`config.mk`:
```
export PLATFORM = asap7
export DESIGN_NAME = carry_lookahead_adder
export DESIGN_NICKNAME = d
export VERILOG_FILES = /design/src/rtl/carry_lookahead_adder.sv
export SDC_FILE = /design/constraint.sdc
export NUM_CORES = 1
export LEC_CHECK = 0
export ABC_CLOCK_PERIOD_IN_PS = 390
export BUFFER_PORTS_ARGS = -buffer_cell BUFx2_ASAP7_75t_R
export CAP_MARGIN = 20
export CORE_MARGIN = 1
export CORE_UTILIZATION = 53
export CORNER = TC
export DETAILED_ROUTE_END_ITERATION = 6
export PLACE_DENSITY = 0.82
export SLEW_MARGIN = 10
export SYNTH_ARGS = -nofsm -noshare
export SYNTH_HDL_FRONTEND = slang
export SYNTH_SLANG_ARGS = --single-unit
```
`constraint.sdc`:
```
# times in ps, capacitances in fF
create_clock -name clk -period 390 [get_ports clk]
set_input_delay 39 -clock clk [delete_from_list [all_inputs] [get_ports clk]]
set_output_delay 39 -clock clk [all_outputs]
set_load 5 [all_outputs]
```
`src/rtl/carry_lookahead_adder.sv`:
```
// Two-level carry-lookahead adder with one registered output stage.
// Four-bit groups form their own carries; a second-level unit supplies every group carry-in.

module cla_group4 (
   input  logic [3:0] a,
   input  logic [3:0] b,
   input  logic       cin,
   output logic [3:0] sum,
   output logic [3:0] carry,
   output logic       grp_gen,
   output logic       grp_prop
);

   logic [3:0] g;
   logic [3:0] p;

   assign g = a & b;
   assign p = a ^ b;

   // Each carry is a flat sum of products; no carry feeds another carry.
   assign carry[0] = cin;
   assign carry[1] = g[0] | (p[0] & cin);
   assign carry[2] = g[1] | (p[1] & g[0]) | (p[1] & p[0] & cin);
   assign carry[3] = g[2] | (p[2] & g[1]) | (p[2] & p[1] & g[0])
                   | (p[2] & p[1] & p[0] & cin);

   // The group carry-out (c4 = G | P & cin) is formed by the second-level unit.
   assign grp_gen  = g[3] | (p[3] & g[2]) | (p[3] & p[2] & g[1])
                   | (p[3] & p[2] & p[1] & g[0]);
   assign grp_prop = &p;

   assign sum = p ^ carry;

endmodule

module cla_lookahead #(
   parameter int N = 4
) (
   input  logic [N-1:0] grp_gen,
   input  logic [N-1:0] grp_prop,
   input  logic         cin,
   output logic [N:0]   carry
);

   logic acc;
   logic term;

   // carry[i] = OR over j<i of (G[j] & P[j+1..i-1]) OR (cin & P[0..i-1]),
   // expanded in full so group carries never ripple through one another.
   always_comb begin
      carry = '0;
      acc   = 1'b0;
      term  = 1'b0;
      carry[0] = cin;
      for (int i = 1; i <= N; i++) begin
         acc = 1'b0;
         for (int j = 0; j < i; j++) begin
            term = grp_gen[j];
            for (int k = j + 1; k < i; k++) begin
               term = term & grp_prop[k];
            end
            acc = acc | term;
         end
         term = cin;
         for (int k = 0; k < i; k++) begin
            term = term & grp_prop[k];
         end
         carry[i] = acc | term;
      end
   end

endmodule

module carry_lookahead_adder #(
   parameter int WIDTH = 16
) (
   input  logic             clk,
   input  logic             rst,
   input  logic [WIDTH-1:0] a,
   input  logic [WIDTH-1:0] b,
   input  logic             cin,
   output logic [WIDTH-1:0] sum,
   output logic             cout,
   output logic             ovf
);

   localparam int NGRP = WIDTH / 4;

   logic [NGRP-1:0]  grp_gen;
   logic [NGRP-1:0]  grp_prop;
   logic [NGRP:0]    grp_carry;
   logic [WIDTH-1:0] bit_carry;
   logic [WIDTH-1:0] sum_comb;

   for (genvar gi = 0; gi < NGRP; gi++) begin : g_grp
      cla_group4 u_grp (
         .a        (a[gi*4 +: 4]),
         .b        (b[gi*4 +: 4]),
         .cin      (grp_carry[gi]),
         .sum      (sum_comb[gi*4 +: 4]),
         .carry    (bit_carry[gi*4 +: 4]),
         .grp_gen  (grp_gen[gi]),
         .grp_prop (grp_prop[gi])
      );
   end

   cla_lookahead #(.N(NGRP)) u_lookahead (
      .grp_gen  (grp_gen),
      .grp_prop (grp_prop),
      .cin      (cin),
      .carry    (grp_carry)
   );

   // Overflow compares the carry into the MSB with the carry out of it.
   always_ff @(posedge clk) begin
      if (rst) begin
         sum  <= '0;
         cout <= 1'b0;
         ovf  <= 1'b0;
      end else begin
         sum  <= sum_comb;
         cout <= grp_carry[NGRP];
         ovf  <= bit_carry[WIDTH-1] ^ grp_carry[NGRP];
      end
   end

endmodule

```
Word-level counts from Yosys, hierarchy flattened
Index checks and enable logic that the tools add are counted.

Bitwise operators: 125. Reductions and logical operators: 4.

Operators by type and width (number): 1-bit bitwise AND (66); 1-bit bitwise OR (46); 4-bit XOR (8); 4-bit bitwise AND (4); 4-bit AND reduction (4); 1-bit XOR (1).

Register bits: 18. Bits of input ports: 35. Output and inout port bits: 18. Word-level logic and storage cells: 132.

Depth between registers and ports, before layout
Gate-level depths: netlist (run 1).

Depth in word-level cells: 13. Mapped depth: 9. Gate-level depth less buffers: 9.

Modules after synthesis
Synthesis (run 1) repeated with hierarchy kept, for this count alone.

Cells, all modules: 151. Area, all modules: 20.645 um^2.

Modules (own cells, without submodules): cla_group4 (times used 4, cells an instance 22, area each 2.829 um^2); carry_lookahead_adder (times used 1, cells an instance 57, area each 8.719 um^2); cla_lookahead (times used 1, cells an instance 6, area each 0.612 um^2).

Worst setup path after synthesis (run 1)
No wires, ideal clock.

Kind: input to register. From: input port a[1]. To: register sum[7]. Setup time: 17.2 ps. Arrival time: 285.8 ps. Path slack: 87.0 ps. Stages: 9. Buffers on the path: 0. Path through: XOR2x1 > AND5x2 > OR3x1 > FAx1 > INVx1 > MAJx2 > MAJx2 > XOR2x2 > AND2x2.

Word-level cells in the longest chain between the ends: 8. Elaborated cells between the ends (all ways): 13. Classes of those cells: bitwise: 12; reduce/logical: 1.

RTL lines: from (decl) (line 79) `input logic [WIDTH-1:0] a,`; 4-bit bitwise AND or 4-bit XOR (tied branches) (line 17, 18); 1-bit bitwise AND, on equally long branches (line 28, 29); 1-bit bitwise OR or 1-bit bitwise AND (tied branches) (line 28, 29); 1-bit bitwise OR (line 29) `| (p[3] & p[2] & p[1] & g[0]);`; 1-bit bitwise OR * (line 68) `carry[i] = acc | term;`; 1-bit bitwise AND * (line 25) `| (p[2] & p[1] & p[0] & cin);`; 1-bit bitwise OR * (line 25); 4-bit XOR * (line 32) `assign sum = p ^ carry;`; to (signal assigned) (line 121) `sum <= sum_comb;`; to (decl) (line 82) `output logic [WIDTH-1:0] sum,`.

Every way passes the cells marked *; elsewhere a longest branch is shown, timed or not. A chain may end at the register's enable or synchronous reset.

Final worst setup path (run 1)
From: input port b[1]. To: register sum[7].

Word-level cells in the longest chain between the ends: 8. Elaborated cells between the ends (all ways): 13. Classes of those cells: bitwise: 12; reduce/logical: 1.

RTL lines: from (decl) (line 80) `input logic [WIDTH-1:0] b,`; 4-bit bitwise AND or 4-bit XOR (tied branches) (line 17, 18); 1-bit bitwise AND, on equally long branches (line 28, 29); 1-bit bitwise OR or 1-bit bitwise AND (tied branches) (line 28, 29); 1-bit bitwise OR (line 29); 1-bit bitwise OR * (line 68); 1-bit bitwise AND * (line 25); 1-bit bitwise OR * (line 25); 4-bit XOR * (line 32).

Marks and branches as above.

==> reports/metrics.yaml, run 1 <==
logic_synthesis:
  syn_nets: 211
  syn_inst: 172
  ys_warn_count: 1
  seq_area_frac_synth_pct: 23.7
  syn_area_per_cell_um2: 0.129
  ys_ff_latch: 18
  synthFlopType: "DFFHQNx1"
  synth-simple-area-share_pct: 20.5
  ys_types: 32
  synth_fa_ha_area_share_pct: 9.01
  synth-xor-area-share_pct: 19.0
  mappedNetlistArea_um2: 22.2
  synthArstFlopShare_pct: 0
  synth_compound_area_share_pct: 21.0
  synth_comb_area_leader: "compound AO/OA/AOI/OAI gates"
cells_and_area:
  fin_area_um2: 27.3
  n_fill_cell: 245
  multiInputGateArea_um2: 15.4
  seq_area_um2: 5.25
  fin_util_pct: 68.5
  drive_gt1_share_pct: 56.3
  final_nets: 264
  antennaDiodeCount: 0
  area_delta_synth_final_pct: 23.4
flow_run:
  maxCapViolCount: 0
worst_setup_path:
  required_ps: 423
  crit_path_cell_trace: "BUFx2, XOR2x1, AND5x2, OR3x1, FAx1, INVx1, MAJx2, MAJx2, XOR2x2, AND2x2"
  critPathTopFamily: "adder cells"
  cp-end-kind: "flop"
  cp_max_fo: 4
  start_kind: "primary input"
  crit_type: "in2reg"
  slowest_stage: "AND5x2"
  path_buf_inv: 2
  critPathMaxStageDelay_ps: 36
  cp_common_cell: "MAJx2"
  arrival_ps: 321
route:
  ant_nets: 0
  drc: 0
  wl_per_cell_um: 1.38
  firstDrtPassIters: 3
  routed_wirelength_um: 372
  drt-vias-per-instance: 6.06
  vias: 1636
  drtIter0Drc: 18
floorplanning:
  die_area_um2: 71.7
  start_util_pct: 55.5
  design.portCount: 53
  core_area_um2: 39.9
  fp-row-count: 23
  die_h_um: 8.47
  die_w_um: 8.47
placed_design:
  place_congestion: 0.519
  placed_area_um2: 27.0
  post-dp-hpwl_um: 321
  io_buffers: 52
grt:
  grt_pass1_vias: 1549
  overflow: 0
  grt_pass1_wl_um: 609
  use_m4_pct: 2.58
  grt_max_degree: 21
  grt_busiest_layer: "M3"
  grtUsagem3_pct: 13.5
  gr-usage-m2_pct: 13.3
  track_usage_pct: 6.66
sta:
  finalCriticalPeriod_ps: 288
  timing.fmax_mhz: 3470
  hold_violations: 0
  whs_ps: 11.9
  fin_tns_setup_ps: 0
  max_slew_margin_pct: 59.8
  fin_crit_sh_pct: 73.8
  drv_slew: 0
  rsz0062_at_grt: "no"
  worst_pin_slew_ps: 129
  setup_viol: 0
min_path:
  worstHoldPathType: "in2reg"
  hold-path-endpoint: "sum[10]$_SDFF_PP0_"
  hold_depth: 2
  min_from: "rst"
clock_tree:
  h-tree-depth: 1
  cts.clk_slew.worst_paths_ps: 33
  cts_setup_buffers: 0
  cts_sinks: 18
  post_cts_resized: 0
  cts_tree: "built"
  holdBufCountCts: 0
  cts_buffers: 3
  cts_root_buffer: "BUFx2"
  clockBufferDepth: 2
power_and_ir_drop:
  peakVddDrop_mv: 2.55
  p_leak_nw: 20.8
  power_mw: 0.183
  p_per_area_nw_per_um2: 6700
status:
  status: "finished clean"
## layout by cell type, fill, tap and decap left out, drive strengths merged, types with 4 or more instances in the layout
cell type  instances
BUF               56
INV               28
XOR2              21
DFFHQN            18
AND2              15
MAJ                9
OA21               8
AND4               8
NOR2               7
OA211              5
AO21               5
XNOR2              5
AND3               5
AO32               4
OR3                4
FA                 4
## state kept, by name, indices dropped and copies added, names as in the netlist
name / flops
sum: 16
cout: 1
ovf: 1
## worst max-delay path by stage
stage	start	to	slack [ps]	cells after the start
2_1_floorplan	a[1]	sum[7]$_SDFF_PP0_	87	9
3_3_place_gp	b[1]	sum[7]$_SDFF_PP0_	52	10
3_5_place_dp	b[1]	sum[7]$_SDFF_PP0_	48	10
4_1_cts	b[1]	sum[7]$_SDFF_PP0_	102	10
5_1_grt	b[1]	sum[7]$_SDFF_PP0_	96	10
6_report	b[1]	sum[7]$_SDFF_PP0_	102	10
## Yosys cell counts (3+ instances only)
master | number | area share (%)
AND2x2 | 15 | 5.9
AND3x1 | 4 | 1.6
AND4x1 | 7 | 3.2
AO21x1 | 5 | 2.0
AO22x1 | 3 | 1.8
AO32x1 | 4 | 2.1
BUFx2 | 4 | 1.3
DFFHQNx1 | 18 | 24
FAx1 | 4 | 3.7
INVx1 | 28 | 5.5
MAJx2 | 9 | 5.3
NOR2x1 | 7 | 2.8
OA211x2 | 5 | 2.6
OA21x2 | 8 | 3.7
OAI21x1 | 3 | 1.6
OR3x1 | 4 | 1.6
XNOR2x2 | 5 | 3.6
XOR2x1 | 3 | 2.4
XOR2x2 | 18 | 13
## power by group
group          switching, mW  internal (mW)  total (mW)  leakage [nW]
logic                 0.0442         0.0428      0.0870          16.4
clock network         0.0174         0.0126      0.0301         0.341
registers            0.00190         0.0642      0.0661          4.10
total                 0.0635          0.120       0.183          20.8
## cell type report
cell class | count | area share, %
Inverter | 28 | 4.48
Tap cell | 46 | 4.91
Multi-Input combinational cell | 122 | 56.3
Clock buffer | 4 | 1.23
Sequential cell | 18 | 19.2
Timing Repair Buffer | 52 | 13.9
## routing by layer
metal / part of all wire [%] / up-vias / wire length, um
M1: - / 678 / -
M2: 37 / 848 / 138
M3: 47 / 84 / 173
M4: 9.9 / 26 / 37
M5: 6.2 / 0 / 23
M6: 0 / 0 / 0
M7: 0 / - / 0
## cell families after synthesis
kind of cell | count (synthesis)
compound gates | 37
fa+ha+maj | 13
simple gates | 46
buf+inv | 32
xor+xnor | 26
flops | 18
## through the flow
step,instances,setup slack [ps]
global route,270,95.8
floorplan,172,87.0
finish,270,102
detailed placement,266,48.0
global placement,266,51.5
CTS,270,102
Note: power is estimated with default switching activity, not from simulation.
==> inputs of run 2 (changes only) <==
--- a/config.mk
+++ b/config.mk
@@ -5,7 +5,7 @@
 export SDC_FILE = /design/constraint.sdc
 export NUM_CORES = 1
 export LEC_CHECK = 0
-export ABC_CLOCK_PERIOD_IN_PS = 390
+export ABC_CLOCK_PERIOD_IN_PS = 280
 export BUFFER_PORTS_ARGS = -buffer_cell BUFx2_ASAP7_75t_R
 export CAP_MARGIN = 20
 export CORE_MARGIN = 1
==> constraint.sdc (replaced) <==
# times in ps, capacitances in fF
create_clock -name clk -period 280 [get_ports clk]
set_input_delay 28 -clock clk [delete_from_list [all_inputs] [get_ports clk]]
set_output_delay 28 -clock clk [all_outputs]
set_load 5 [all_outputs]
==> reports/metrics.yaml, run 2 (same netlist as run 1, synthesis figures left out) <==
route:
  vias: 1766  # was 1,636
  routed_wirelength_um: 402  # was 372 um
  ant_nets: 0  # unchanged
  routed-wl-m3_um: 188  # was 173 um
  firstDrtPassIters: 2  # was 3
  drt-vias-per-instance: 6.09  # was 6.06
  drc: 0  # unchanged
  drtIter0Drc: 29  # was 18
  wl_per_cell_um: 1.39  # was 1.38 um
  routedLengthm2_um: 143  # was 138 um
  route.m4.wl_um: 44  # was 37 um
clock_tree:
  post_cts_resized: 0  # unchanged
  cts_tree: "built"  # unchanged
  h-tree-depth: 1  # unchanged
  clockBufferDepth: 2  # unchanged
  cts_buffers: 3  # unchanged
  cts_setup_buffers: 0  # unchanged
  holdBufCountCts: 0  # unchanged
  cts.clk_slew.worst_paths_ps: 31  # was 33 ps
  cts_sinks: 18  # unchanged
  cts_root_buffer: "BUFx2"  # unchanged
placed_design:
  place_congestion: 0.512  # was 0.519
  io_buffers: 52  # unchanged
  post-dp-hpwl_um: 363  # was 321 um
  placed_area_um2: 28.8  # was 27.0 um^2
cells_and_area:
  antennaDiodeCount: 0  # unchanged
  final_nets: 284  # was 264
  area_delta_synth_final_pct: 31.2  # was 23.4%
  fin_area_um2: 29.1  # was 27.3 um^2
  final_cell_mix: "BUFx2, INVx1, BUFx3"  # was BUFx2, INVx1, XOR2x2, DFFHQNx1, AND2x2
  top_register: "sum"  # unchanged
  reg_top3: "sum x16, cout x1, ovf x1"  # unchanged
  layout_commonest_cell: "BUFx2"  # unchanged
  largest_reg_flops: 16  # unchanged
  drive_gt1_share_pct: 59.8  # was 56.3%
worst_setup_path:
  slowest_stage: "OR3x1"  # was AND5x2
  start_kind: "primary input"  # unchanged
  critPathMaxStageDelay_ps: 37  # was 36 ps
  crit_type: "in2reg"  # unchanged
  arrival_ps: 298  # was 321 ps
  cp_max_fo: 4  # unchanged
  cp-end-kind: "flop"  # unchanged
  required_ps: 313  # was 423 ps
  crit_path_cell_trace: "BUFx2, XOR2x2, AND5x2, OR3x1, FAx1, INVx1, MAJx2, MAJx2, XOR2x2, AND2x2"  # was BUFx2, XOR2x1, AND5x2, OR3x1, FAx1, INVx1, MAJx2, MAJx2, XOR2x2, AND2x2
  startpoint: "b[0]"  # was b[1]
floorplanning:
  die_h_um: 8.47  # unchanged
  fp-row-count: 23  # unchanged
  start_util_pct: 55.5  # unchanged
  design.portCount: 53  # unchanged
  die_area_um2: 71.7  # unchanged
  die_w_um: 8.47  # unchanged
  core_area_um2: 39.9  # unchanged
min_path:
  min_from: "rst"  # unchanged
  worstHoldPathType: "in2reg"  # unchanged
  hold-path-endpoint: "sum[10]$_SDFF_PP0_"  # unchanged
  hold_depth: 2  # unchanged
sta:
  whs_ps: 1.78  # was 11.9 ps
  finalCriticalPeriod_ps: 265
  rsz0062_at_grt: "no"  # unchanged
  drv_slew: 0  # unchanged
  timing.fmax_mhz: 3780
  max_slew_margin_pct: 78.9  # was 59.8%
  hold_violations: 0  # unchanged
  worst_pin_slew_ps: 67.5  # was 129 ps
  fin_crit_sh_pct: 94.6
  setup_viol: 0  # unchanged
power_and_ir_drop:
  p_leak_nw: 23.2  # was 20.8 nW
  internal-power_mw: 0.173  # was 0.120 mW
  pwr-share-comb_pct: 49.6  # was 47.5%
  p_sw_mw: 0.0898  # was 0.0635 mW
  p_per_area_nw_per_um2: 9050  # was 6700 nW/um^2
  p_seq_share_pct: 35.0  # was 36.1%
  p_clk_share_pct: 15.4  # was 16.4%
  peakVddDrop_mv: 2.92  # was 2.55 mV
  power_mw: 0.263  # was 0.183 mW
  switching_share_pct: 34.1  # was 34.7%
status:
  status: "finished clean"  # unchanged
grt:
  overflow: 0  # unchanged
  track_usage_pct: 7.30  # was 6.66%
  grt_pass1_wl_um: 682  # was 609 um
  grt_pass1_vias: 1704  # was 1,549
  grt_max_degree: 12  # was 21
flow_run:
  maxCapViolCount: 0  # unchanged
run 2: cell count changes in the layout (fill, tap and decap cells not counted):
cell | before | now
BUFx3 | 0 | 20
run 2: per-layer routing:
metal | part of all wire, % | GRT usage, % | vias to the layer above
M1 | - | - | 719
M2 | 36 | 15.6 | 916
M3 | 47 | 14.4 | 102
M4 | 11 | 2.46 | 29
M5 | 6.5 | 3.28 | 0
M6 | 0 | 0 | 0
M7 | 0 | 0 | -
run 2: worst max-delay path by stage:
stage / slack (ps) / depth (start not counted) / to
6_report: 15 / 10 / sum[7]$_SDFF_PP0_
5_1_grt: 13 / 10 / sum[7]$_SDFF_PP0_
4_1_cts: 17 / 10 / sum[7]$_SDFF_PP0_
3_5_place_dp: -36 / 10 / sum[7]$_SDFF_PP0_
3_3_place_gp: -29 / 10 / sum[7]$_SDFF_PP0_
2_1_floorplan: -6 / 9 / sum[7]$_SDFF_PP0_
run 2: per-stage QoR:
stage | util, % | std cells | setup TNS (ps) | setup WS [ps]
2_1_floorplan | - | 172 | -6.38 | -6.38
3_3_place_gp | 72.0 | 286 | -104 | -29.0
3_5_place_dp | 72.0 | 286 | -126 | -35.5
4_1_cts | 72.9 | 290 | 0 | 17.3
5_1_grt | 72.9 | 290 | 0 | 13.2
6_report | 72.9 | 290 | 0 | 15.1
run 2: critical path, delay by kind of cell:
family | cells | cell delay, ps
AND/OR/NAND/NOR | 3 | 86
adder cells (fa/ha/maj) | 3 | 86
XOR/XNOR | 2 | 62
buffers and inverters | 2 | 35
run 2: power groups by stage:
stage / Clock, mW / Combinational, mW / Sequential [mW]
floorplan: 0 / 0.0915 / 0.0951
global placement: 0 / 0.130 / 0.0953
detailed placement: 0 / 0.131 / 0.0954
CTS: 0.0412 / 0.131 / 0.0921
global route: 0.0435 / 0.136 / 0.0924
finish: 0.0405 / 0.130 / 0.0921
run 2: layout make-up:
cell class	count	area (um^2)
clock buffers	4	0.335
fillers	219	10.8
inverters	28	1.22
multi-input cells	122	15.4
flip-flops and latches	18	5.25
well taps	46	1.34
repair buffers	72	5.54
==> inputs of run 3 (changes only) <==
--- a/config.mk
+++ b/config.mk
@@ -5,14 +5,15 @@
 export SDC_FILE = /design/constraint.sdc
 export NUM_CORES = 1
 export LEC_CHECK = 0
-export ABC_CLOCK_PERIOD_IN_PS = 280
+export ABC_CLOCK_PERIOD_IN_PS = 310
 export BUFFER_PORTS_ARGS = -buffer_cell BUFx2_ASAP7_75t_R
 export CAP_MARGIN = 20
 export CORE_MARGIN = 1
-export CORE_UTILIZATION = 53
+export CORE_UTILIZATION = 57
 export CORNER = TC
 export DETAILED_ROUTE_END_ITERATION = 6
-export PLACE_DENSITY = 0.82
+export PLACE_DENSITY = 0.87
+export SKIP_LAST_GASP = 1
 export SLEW_MARGIN = 10
 export SYNTH_ARGS = -nofsm -noshare
 export SYNTH_HDL_FRONTEND = slang
==> constraint.sdc (replaced) <==
# times in ps, capacitances in fF
create_clock -name clk -period 310 [get_ports clk]
set_input_delay 31 -clock clk [delete_from_list [all_inputs] [get_ports clk]]
set_output_delay 31 -clock clk [all_outputs]
set_load 5 [all_outputs]
==> reports/metrics.yaml, run 3 (same netlist as run 1, synthesis figures left out) <==
status:
  status: "finished clean"  # unchanged
clock_tree:
  cts.clk_slew.worst_paths_ps: 31  # about the same
  cts_sinks: 18  # unchanged
  cts_setup_buffers: 0  # unchanged
  cts_tree: "built"  # unchanged
  h-tree-depth: 1  # unchanged
  cts_root_buffer: "BUFx2"  # unchanged
  clockBufferDepth: 2  # unchanged
  cts_buffers: 3  # unchanged
  holdBufCountCts: 0  # unchanged
  post_cts_resized: 0  # unchanged
placed_design:
  io_buffers: 52  # unchanged
  place_congestion: 0.549  # was 0.512
  post-dp-hpwl_um: 371  # was 363 um
  post-place-ws_ps: -12.9  # was -35.5 ps
route:
  drc: 0  # unchanged
  drt-vias-per-instance: 6.19  # was 6.09
  wl_per_cell_um: 1.49  # was 1.39 um
  routed_wirelength_um: 418  # was 402 um
  drtIter0Drc: 10  # was 29
  ant_nets: 0  # unchanged
  vias: 1740  # was 1,766
  firstDrtPassIters: 2  # unchanged
grt:
  overflow: 0  # unchanged
  grt_max_degree: 21  # was 12
  track_usage_pct: 7.99  # was 7.30%
  grt_pass1_vias: 1749  # was 1,704
  grt_pass1_wl_um: 691  # was 682 um
worst_setup_path:
  crit_type: "in2reg"  # unchanged
  start_kind: "primary input"  # unchanged
  required_ps: 344  # was 313 ps
  slowest_stage: "AND5x2"  # was OR3x1
  cp_max_fo: 3  # was 4
  critPathMaxStageDelay_ps: 33  # was 37 ps
  crit_path_cell_trace: "BUFx2, XOR2x1, AND5x2, OR3x1, FAx1, INVx1, MAJx2, MAJx2, XOR2x2, AND2x2"  # was BUFx2, XOR2x2, AND5x2, OR3x1, FAx1, INVx1, MAJx2, MAJx2, XOR2x2, AND2x2
  arrival_ps: 303  # was 298 ps
  cp-end-kind: "flop"  # unchanged
  cp_common_cell: "MAJx2"
cells_and_area:
  final_cell_mix: "BUFx2, INVx1, XOR2x2, DFFHQNx1, AND2x2"  # was BUFx2, INVx1, BUFx3
  largest_reg_flops: 16  # unchanged
  layout_commonest_cell: "BUFx2"  # unchanged
  drive_gt1_share_pct: 58.6  # was 59.8%
  antennaDiodeCount: 0  # unchanged
  fin_util_pct: 77.9  # was 72.9%
  reg_top3: "sum x16, cout x1, ovf x1"  # unchanged
  final_nets: 277  # was 284
  top_register: "sum"  # unchanged
  area_delta_synth_final_pct: 28.5  # was 31.2%
sta:
  hold_violations: 0  # unchanged
  setup_viol: 0  # unchanged
  max_slew_margin_pct: 60.1  # was 78.9%
  finalCriticalPeriod_ps: 269
  drv_slew: 0  # unchanged
  timing.fmax_mhz: 3710
  fin_crit_sh_pct: 86.9
  rsz0062_at_grt: "no"  # unchanged
  worst_pin_slew_ps: 128  # was 67.5 ps
  setup_slack_ps: 40.7  # was 15.1 ps
  whs_ps: 5.87  # was 1.78 ps
floorplanning:
  die_h_um: 8.24  # was 8.47 um
  start_util_pct: 60.6  # was 55.5%
  core_area_um2: 36.6  # was 39.9 um^2
  die_area_um2: 67.8  # was 71.7 um^2
  design.portCount: 53  # unchanged
  die_w_um: 8.24  # was 8.47 um
  fp-row-count: 22  # was 23
min_path:
  worstHoldPathType: "in2reg"  # unchanged
flow_run:
  maxCapViolCount: 0  # unchanged
power_and_ir_drop:
  p_leak_nw: 22.5  # was 23.2 nW
  peakVddDrop_mv: 3.29  # was 2.92 mV
  p_per_area_nw_per_um2: 8290  # was 9050 nW/um^2
-- run 3: area by class of cell --
type,count,area [um^2]
Fill cell,180,8.09
Tap cell,44,1.28
Inverter,28,1.22
Multi-Input combinational cell,122,15.4
Clock buffer,4,0.335
Sequential cell,18,5.25
Timing Repair Buffer,65,4.99
-- run 3: routing by layer --
layer / GRT usage (%) / vias to the layer above / routed length [um] / share of wire [%]
M4: 3.01 / 29 / 43 / 10
M3: 17.2 / 104 / 209 / 50
M7: 0 / - / 0 / 0
M5: 5.03 / 0 / 36 / 8.6
M1: - / 706 / - / -
M2: 13.8 / 901 / 129 / 31
M6: 0 / 0 / 0 / 0
-- run 3: power breakdown --
group          leakage, nW  total (mW)  internal (mW)  switching [mW]
sequential            4.10      0.0832         0.0808         0.00237
combinational         18.1       0.116         0.0580          0.0575
clock                0.341      0.0372         0.0159          0.0214
-- run 3: path summary, 6_finish.rpt --
kind            endpoint  from  cells after the start  slack, ps
max    sum[7]$_SDFF_PP0_  b[1]                     10         41
min   sum[10]$_SDFF_PP0_   rst                      2          6
-- run 3: critical path, delay by kind of cell --
family,cells,cell delay [ps]
xor+xnor,2,61
fa+ha+maj,3,88
buf+inv,2,37
simple gates,3,85
-- run 3: through the flow --
step	instance area [um^2]	cells	setup TNS, ps	power [mW]
after floorplan	22.2	172	0	0.169
after global placement	28.1	277	-7.01	0.200
after detailed placement	28.1	277	-13.4	0.202
after CTS	28.5	281	0	0.237
after global routing	28.5	281	0	0.243
final	28.5	281	0	0.236
